$ cat config.mk
export PLATFORM = asap7
export DESIGN_NAME = mem_master
export DESIGN_NICKNAME = d
export VERILOG_FILES = /design/src/rtl/mem_pkg.sv /design/src/rtl/mem_master.sv
export SDC_FILE = /design/constraint.sdc
export NUM_CORES = 1
export LEC_CHECK = 0
export BUFFER_PORTS_ARGS = -buffer_cell BUFx2_ASAP7_75t_R
export CAP_MARGIN = 20
export CORE_ASPECT_RATIO = 1.5
export CORE_MARGIN = 2
export CORE_UTILIZATION = 53
export CORNER = TC
export CTS_CLUSTER_DIAMETER = 15
export DETAILED_ROUTE_END_ITERATION = 10
export GPL_TIMING_DRIVEN = 0
export HOLD_SLACK_MARGIN = 12.0
export PLACE_DENSITY_LB_ADDON = 0.12
export SYNTH_ARGS = -nofsm -noshare
export SYNTH_HDL_FRONTEND = slang
export SYNTH_SLANG_ARGS = --single-unit
$ cat constraint.sdc
# times in ps, capacitances in fF
create_clock -name clk -period 330 [get_ports clk]
set_clock_uncertainty 20 [all_clocks]
set_input_delay 0 -clock clk [delete_from_list [all_inputs] [get_ports clk]]
set_output_delay 0 -clock clk [all_outputs]
set_load 5 [all_outputs]
$ cat src/rtl/mem_pkg.sv
// Bus command encodings and master FSM states, shared by master and responder.
package mem_pkg;

  typedef enum logic [1:0] {
    CMD_NOP   = 2'b00,
    CMD_WRITE = 2'b01,
    CMD_READ  = 2'b10
  } mem_cmd_e;

  typedef enum logic [2:0] {
    IDLE,
    WRITE,
    RD_ADDR,
    RD_DATA,
    RESP
  } state_e;

endpackage

$ cat src/rtl/mem_master.sv
// Single-request bus master: one-beat writes, 1..16-beat incrementing read bursts
// against a responder whose read data lags READ/address by one cycle.
module mem_master
  import mem_pkg::*;
#(
  parameter int ADDR_W = 9,
  parameter int DATA_W = 16
) (
  input  logic              clk,
  input  logic              reset,
  input  logic              req_valid,
  output logic              req_ready,
  input  logic              req_write,
  input  logic [ADDR_W-1:0] req_addr,
  input  logic [DATA_W-1:0] req_wdata,
  input  logic [3:0]        req_len,
  output logic              rsp_valid,
  input  logic              rsp_ready,
  output logic [DATA_W-1:0] rsp_rdata,
  output logic              rsp_last,
  output logic [1:0]        mem_cmd,
  output logic [ADDR_W-1:0] mem_addr,
  output logic [DATA_W-1:0] din,
  input  logic [DATA_W-1:0] mem_data,
  output logic              busy
);

  localparam logic [ADDR_W-1:0] ADDR_STEP = {{(ADDR_W-1){1'b0}}, 1'b1};

  state_e   state;
  mem_cmd_e cmd;
  logic [3:0] len_q;
  logic [3:0] beat;

  assign mem_cmd   = cmd;
  assign busy      = (state != IDLE);
  assign req_ready = (state == IDLE) && !reset;

  // mem_addr doubles as the burst's current address and din as the latched write data.
  always_ff @(posedge clk or posedge reset) begin
    if (reset) begin
      state     <= IDLE;
      cmd       <= CMD_NOP;
      mem_addr  <= '0;
      din       <= '0;
      rsp_valid <= 1'b0;
      rsp_last  <= 1'b0;
      rsp_rdata <= '0;
      len_q     <= '0;
      beat      <= '0;
    end else begin
      case (state)
        IDLE: begin
          if (req_valid) begin
            mem_addr <= req_addr;
            len_q    <= req_len;
            beat     <= '0;
            if (req_write) begin
              cmd   <= CMD_WRITE;
              din   <= req_wdata;
              state <= WRITE;
            end else begin
              cmd   <= CMD_READ;
              state <= RD_ADDR;
            end
          end
        end
        WRITE: begin
          cmd   <= CMD_NOP;
          din   <= '0;
          state <= IDLE;
        end
        RD_ADDR: begin
          state <= RD_DATA;
        end
        RD_DATA: begin
          rsp_rdata <= mem_data;
          rsp_valid <= 1'b1;
          rsp_last  <= (beat == len_q);
          cmd       <= CMD_NOP;
          state     <= RESP;
        end
        RESP: begin
          if (rsp_ready) begin
            rsp_valid <= 1'b0;
            rsp_last  <= 1'b0;
            if (rsp_last) begin
              state <= IDLE;
            end else begin
              mem_addr <= mem_addr + ADDR_STEP;
              beat     <= beat + 4'd1;
              cmd      <= CMD_READ;
              state    <= RD_ADDR;
            end
          end
        end
        default: begin
          cmd   <= CMD_NOP;
          state <= IDLE;
        end
      endcase
    end
  end

endmodule

==> results of run 1 <==
[cells in the mapped netlist (all sizes together)]
cell / number
DFFASRHQN: 56
TIEHI: 1
OA211: 7
OR2: 2
OA31: 1
AO32: 21
AO31: 1
NOR2: 4
AOI211: 2
OAI21: 4
OR4: 5
OR3: 6
AO22: 1
INV: 59
AND2: 4
AO21: 2
OA22: 1
AOI22: 2
XOR2: 4
OA222: 1
OR5: 4
AO221: 4
NAND2: 26
AND5: 3
AND3: 5
OAI22: 7
NOR3: 1
BUF: 19
AOI21: 4
OA21: 24
AND4: 6
[worst paths after layout]
path | startpoint | endpoint | slack, ps | cells past startpoint
max | state[0]$_DFFE_PP0P_ | mem_addr[3]$_DFFE_PP0P_ | -0.6 | 6
min | req_wdata[1] | din[1]$_DFFE_PP0P_ | -35 | 4
max reg2reg | state[0]$_DFFE_PP0P_ | mem_addr[3]$_DFFE_PP0P_ | -0.6 | 6
min reg2reg | mem_cmd[0]$_DFFE_PP0P_ | mem_cmd[0]$_DFFE_PP0P_ | 40 | 1
max in group asynchronous | reset | mem_addr[3]$_DFFE_PP0P_ | 208 | 8
min in group asynchronous | reset | rsp_rdata[10]$_DFFE_PP0P_ | 18 | 8
[layout make-up]
type	count	share of cell area
multi-input cells	152	0.233
clock inverters	1	0.00141
clock buffers	6	0.00746
well taps	78	0.0315
inverters	59	0.0369
repair buffers	333	0.339
flip-flops and latches	56	0.294
plain buffers	19	0.0226
tie cells	56	0.0339
[cells in the final DEF (no fill, tap or decap), drive strengths merged]
master       n
TIEHI       56
AO31         1
NOR2         4
AND3         5
AND2         4
OR2          2
OR3          6
OR5          4
AO221        4
AOI21        4
OAI21        4
OA222        1
OA21        24
AO22         1
OR4          5
OA22         1
BUF        358
AO32        21
NOR3         1
AOI211       2
XOR2         4
OAI22        7
INV         60
AO21         2
NAND2       26
OA31         1
AND4         6
DFFASRHQN   56
AOI22        2
AND5         3
OA211        7
[kinds of logic (layout without fill, tap and decap cells)]
| family | after synthesis | in the layout |
|---|---|---|
| AOI/OAI and AO/OA | 82 | 82 |
| xor gates and xnor gates | 4 | 4 |
| buffers and inverters | 78 | 418 |
| DFF | 56 | 56 |
| other | 1 | 56 |
| and+or+nand+nor | 66 | 66 |
[layer usage]
layer | wire [microns] | vias up | share of wire
M3 | 1030 | 751 | 0.55
M5 | 132 | 2 | 0.071
M7 | 4 | - | 0.0021
M4 | 287 | 145 | 0.15
M2 | 419 | 2593 | 0.22
M6 | 0 | 2 | 0
M1 | - | 1726 | -
[metrics by stage]
stage / setup WS, ps / hold slack [ps]
2_1_floorplan: 56.5 / -23.6
3_3_place_gp: -9.01 / -1.96
3_5_place_dp: 31.4 / -1.63
4_1_cts: 12.1 / -67.4
5_1_grt: -1.70 / -36.3
6_report: -0.568 / -34.8
[power by group]
part	total, mW	internal [mW]	switching, mW
clock network	0.0965	0.0279	0.0686
registers	0.395	0.312	0.0825
logic	0.846	0.381	0.465
[sequential cells by signal (all words and copies together) (netlist names)]
register   count
mem_addr       9
rsp_last       1
beat           4
rsp_rdata     16
len_q          4
din           16
rsp_valid      1
state          3
mem_cmd        2
[timing repair]
| item | in CTS | in global routing |
|---|---|---|
| resized for setup | 0 | 0 |
| hold endpoints to repair | 112 | 109 |
| hold buffers | 107 | 129 |
[tightest hold or removal path, delay by kind of cell]
family	cells	cell delay, ps
buf+inv	3	50
compound gates	1	22
==> results.cfg, run 1 <==
[setup_path]
worstSetupPathType = flop to flop
worstPathMaxFanout = 10
worstPathArrival_ps = 365
crit_required_ps = 364
crit_path_end_kind = flop
crit_buf_inv = 3
cp-start-kind = flop
crit_family = buffers and inverters
cp_cell_sequence = INVx2 > OR3x1 > BUFx3 > OA211x2 > OAI22x1 > BUFx2
crit_slowest_cell = DFFASRHQNx1
max_stage_delay_ps = 95

[clock_tree]
clockRootBuffer = BUFx2
htree_levels = 2
cts_setup_buffers = 0
clk_latency_ps = 65
cts-buffers-inserted = 5
cts_tree = built
clock-sinks = 56
cts_buffer_depth = 2
clk_pin_slew_ps = 52

[cells_and_area]
nets = 732
n_fill_cell = 168
postLayoutCellArea_sq_um = 72.3
syn_to_final_growth_pct = 70.4
fin_cells = 760
multi_input_area_sq_um = 16.9
drive_gt1_frac = 0.600
antenna_cells = 0
post-route-util = 0.949
ff_latch_area_sq_um = 21.2

[route]
vias_per_cell = 6.87
dr.pass1.iters = 4
drc = 0
wl_per_cell_microns = 2.46
drt-initial-drc-count = 201
wirelength_mm = 1.87
dr_total_vias = 5219
drtAntennaViolNets = 0

[sta]
setup-tns-final_ps = -0.666
worst_pin_slew_ps = 117
fmaxAchievable_mhz = 3030
setup_viol = 2
fin_crit_sh = 1.00
slew_violations = 0
maxSlewHeadroom = 0.636
hold_ws_ps = -34.8
period_needed_ps = 331
final.setup.worst_slack_ps = -0.568
finalHoldViolCount = 4

[min_path]
hold_class = primary input to flop

[synthesis]
yosys_warnings = 1
ys_seq_area_frac = 0.501
avgSynthCellArea_sq_um = 0.148
synth_cell_type_count = 37
yosysTopAreaCell = DFFASRHQNx1
synthAdderAreaFrac = 0
synth_compound_area_frac = 0.235
synth_top_area_frac = 0.501
syn-cell-area_sq_um = 42.4
yosys.area_share.simple = 0.147
synthTopCellsByArea = DFFASRHQNx1, INVx1, AO32x1, OA21x2, NAND2x1
synth_comb_area_leader = compound AO/OA/AOI/OAI gates
synth_xor_area_frac = 0.0151
syn_inst = 287
synth-seq-cells = 56

[floorplan]
start_util = 0.557
die-area_sq_um = 169
die_y_microns = 15.0
placementRows = 39
core-area_sq_um = 76.2
io_pins = 97
die_x_microns = 11.3

[grt]
grt_use_m2 = 0.167
overflow = 0
busiest_layer = M3
grt_pass1_vias = 3766
use_m3 = 0.205
grt_usage = 0.0894
grt_use_m4 = 0.0335
grt_max_degree = 33
grt_pass1_wl_mm = 1.95

[placement]
dpl_cell_area_sq_um = 54.4
place.gp.congestion = 0.576
place_hpwl_microns = 804
port_buffers = 96
placed_cells = 517

[run_status]
violations = negative hold slack, negative setup slack
outcome = complete, but fails checks

[power]
max-vdd-ir-drop_mv = 5.80
power_mw = 1.34
power_leakage_nw = 52.6
power.density_mw_per_mm2 = 18500

[run]
cap_violations = 0
Note: power is estimated with default switching activity, not from simulation.
==> run 2: changes to the inputs <==
CORE_UTILIZATION = 48   (was 53)
clock period = 272 ps   (was 330 ps; I/O delays follow)
==> results.cfg, run 2 (same netlist as run 1, synthesis figures left out) <==
[clock_tree]
htree_levels = 2
cts-buffers-inserted = 5
cts_buffer_depth = 2
clk_pin_slew_ps = 30
clock-sinks = 56
clockRootBuffer = BUFx4
cts_tree = built
clk_latency_ps = 61

[sta]
hold_ws_ps = 14.6
maxSlewHeadroom = 0.621
period_needed_ps = 277
slew_violations = 0
finalHoldViolCount = 0
rsz0062_at_grt = yes
final.setup.worst_slack_ps = -4.85
setup_viol = 17
fin_crit_sh = 1.02
fmaxAchievable_mhz = 3610
worst_pin_slew_ps = 121

[cells_and_area]
postLayoutCellArea_sq_um = 75.2
multi_input_area_sq_um = 17.0
post-route-util = 0.871
n_fill_cell = 318
syn_to_final_growth_pct = 77.4
nets = 754
antenna_cells = 0
final_common_cell = BUFx2
layout_common_cells = BUFx2, DFFASRHQNx1, TIEHIx1
largestRegisters = din x16, rsp_rdata x16, mem_addr x9
drive_gt1_frac = 0.620
ff_latch_area_sq_um = 21.2

[setup_path]
worstSetupPathType = flop to flop
worstPathArrival_ps = 313
crit_buf_inv = 2
max_stage_delay_ps = 75
worstPathMaxFanout = 10
crit_required_ps = 308
crit_slowest_cell = DFFASRHQNx1
cp_cell_sequence = BUFx3 > AND4x1 > AO31x2 > BUFx6f > AND4x1 > AOI211x1
cp-start-kind = flop
crit_path_end_kind = flop
path_common_cell = AND4x1
crit_family = flip-flops

[min_path]
hold_class = primary input to flop

[grt]
grt_usage = 0.0784
grt_pass1_vias = 3707
grt_max_degree = 31
grt_pass1_wl_mm = 1.88
overflow = 0

[floorplan]
start_util = 0.491
die_x_microns = 11.7
die_y_microns = 15.5
placementRows = 42
core-area_sq_um = 86.3
io_pins = 97
die-area_sq_um = 181

[route]
vias_per_cell = 6.11
wl_per_cell_microns = 1.96
drc = 0
dr_total_vias = 4819
drtAntennaViolNets = 0
wirelength_mm = 1.54
dr.pass1.iters = 4
drt-initial-drc-count = 103

[placement]
dpl_cell_area_sq_um = 54.7
place.gp.congestion = 0.553
place_hpwl_microns = 797
dp_slack_ps = -22.6
port_buffers = 96

[power]
power_leakage_nw = 57.0
max-vdd-ir-drop_mv = 7.55
power_mw = 1.57
power.density_mw_per_mm2 = 20900

[run]
cap_violations = 0

[run_status]
violations = negative setup slack
outcome = complete, but fails checks
[run 2: cell types whose count changed in the layout (fill, tap and decap cells not counted), sizes merged]
cell	before	now
BUF	358	381
[run 2: stage by stage]
stage	instances	setup TNS, ps
global route	789	-125
CTS	649	-10.6
detailed placement	523	-165
finish	789	-37.4
floorplan	342	-2.72
global placement	522	-235
[run 2: worst reg2reg max path: cells and delay by family (launching register included)]
kind	cells	stage delay (ps)
AND/OR/NAND/NOR	2	70
buffers and inverters	2	55
AO/OA/AOI/OAI	2	51
flip-flops	1	75
[run 2: final timing paths]
check                                             from  slack, ps  cells after the start                      end
worst max-delay path              state[0]$_DFFE_PP0P_         -5                      6  mem_addr[0]$_DFFE_PP0P_
worst min-delay path                       req_addr[7]         15                      6  mem_addr[7]$_DFFE_PP0P_
worst max register to register    state[0]$_DFFE_PP0P_         -5                      6  mem_addr[0]$_DFFE_PP0P_
worst min register to register  mem_cmd[0]$_DFFE_PP0P_         39                      1   mem_cmd[0]$_DFFE_PP0P_
max in group asynchronous                        reset        142                      8  mem_addr[6]$_DFFE_PP0P_
min in group asynchronous                        reset         26                      8   mem_cmd[0]$_DFFE_PP0P_
[run 2: per-layer routing]
metal / GRT usage / up-vias / wire length (microns)
M4: 0.0294 / 68 / 195
M5: 0.0274 / 0 / 88
M6: 0 / 0 / 0
M7: 0 / - / 0
M1: - / 1771 / -
M3: 0.171 / 463 / 839
M2: 0.151 / 2517 / 420
[run 2: final cells by class]
cell class	count	area share
tap	84	0.0326
clock buffer	7	0.0118
clock inverter	1	0.00155
timing repair buffer	355	0.351
multi-input combinational	152	0.225
inverter	59	0.0359
tie	56	0.0326
buffer	19	0.0275
sequential	56	0.282
[run 2: power breakdown]
group          internal [mW]  switching, mW
Sequential             0.380         0.0839
Combinational          0.438          0.523
Clock                 0.0640         0.0812
[run 2: what timing repair did]
| item | CTS | global route |
|---|---|---|
| pin swaps | 1 | 2 |
| endpoints found under the setup margin | 38 | 29 |
| hold endpoints to repair | 110 | 46 |
| resized for setup | 7 | 13 |
| hold buffers | 110 | 130 |
| setup buffers | 7 | 10 |
| gates cloned | 1 | 0 |
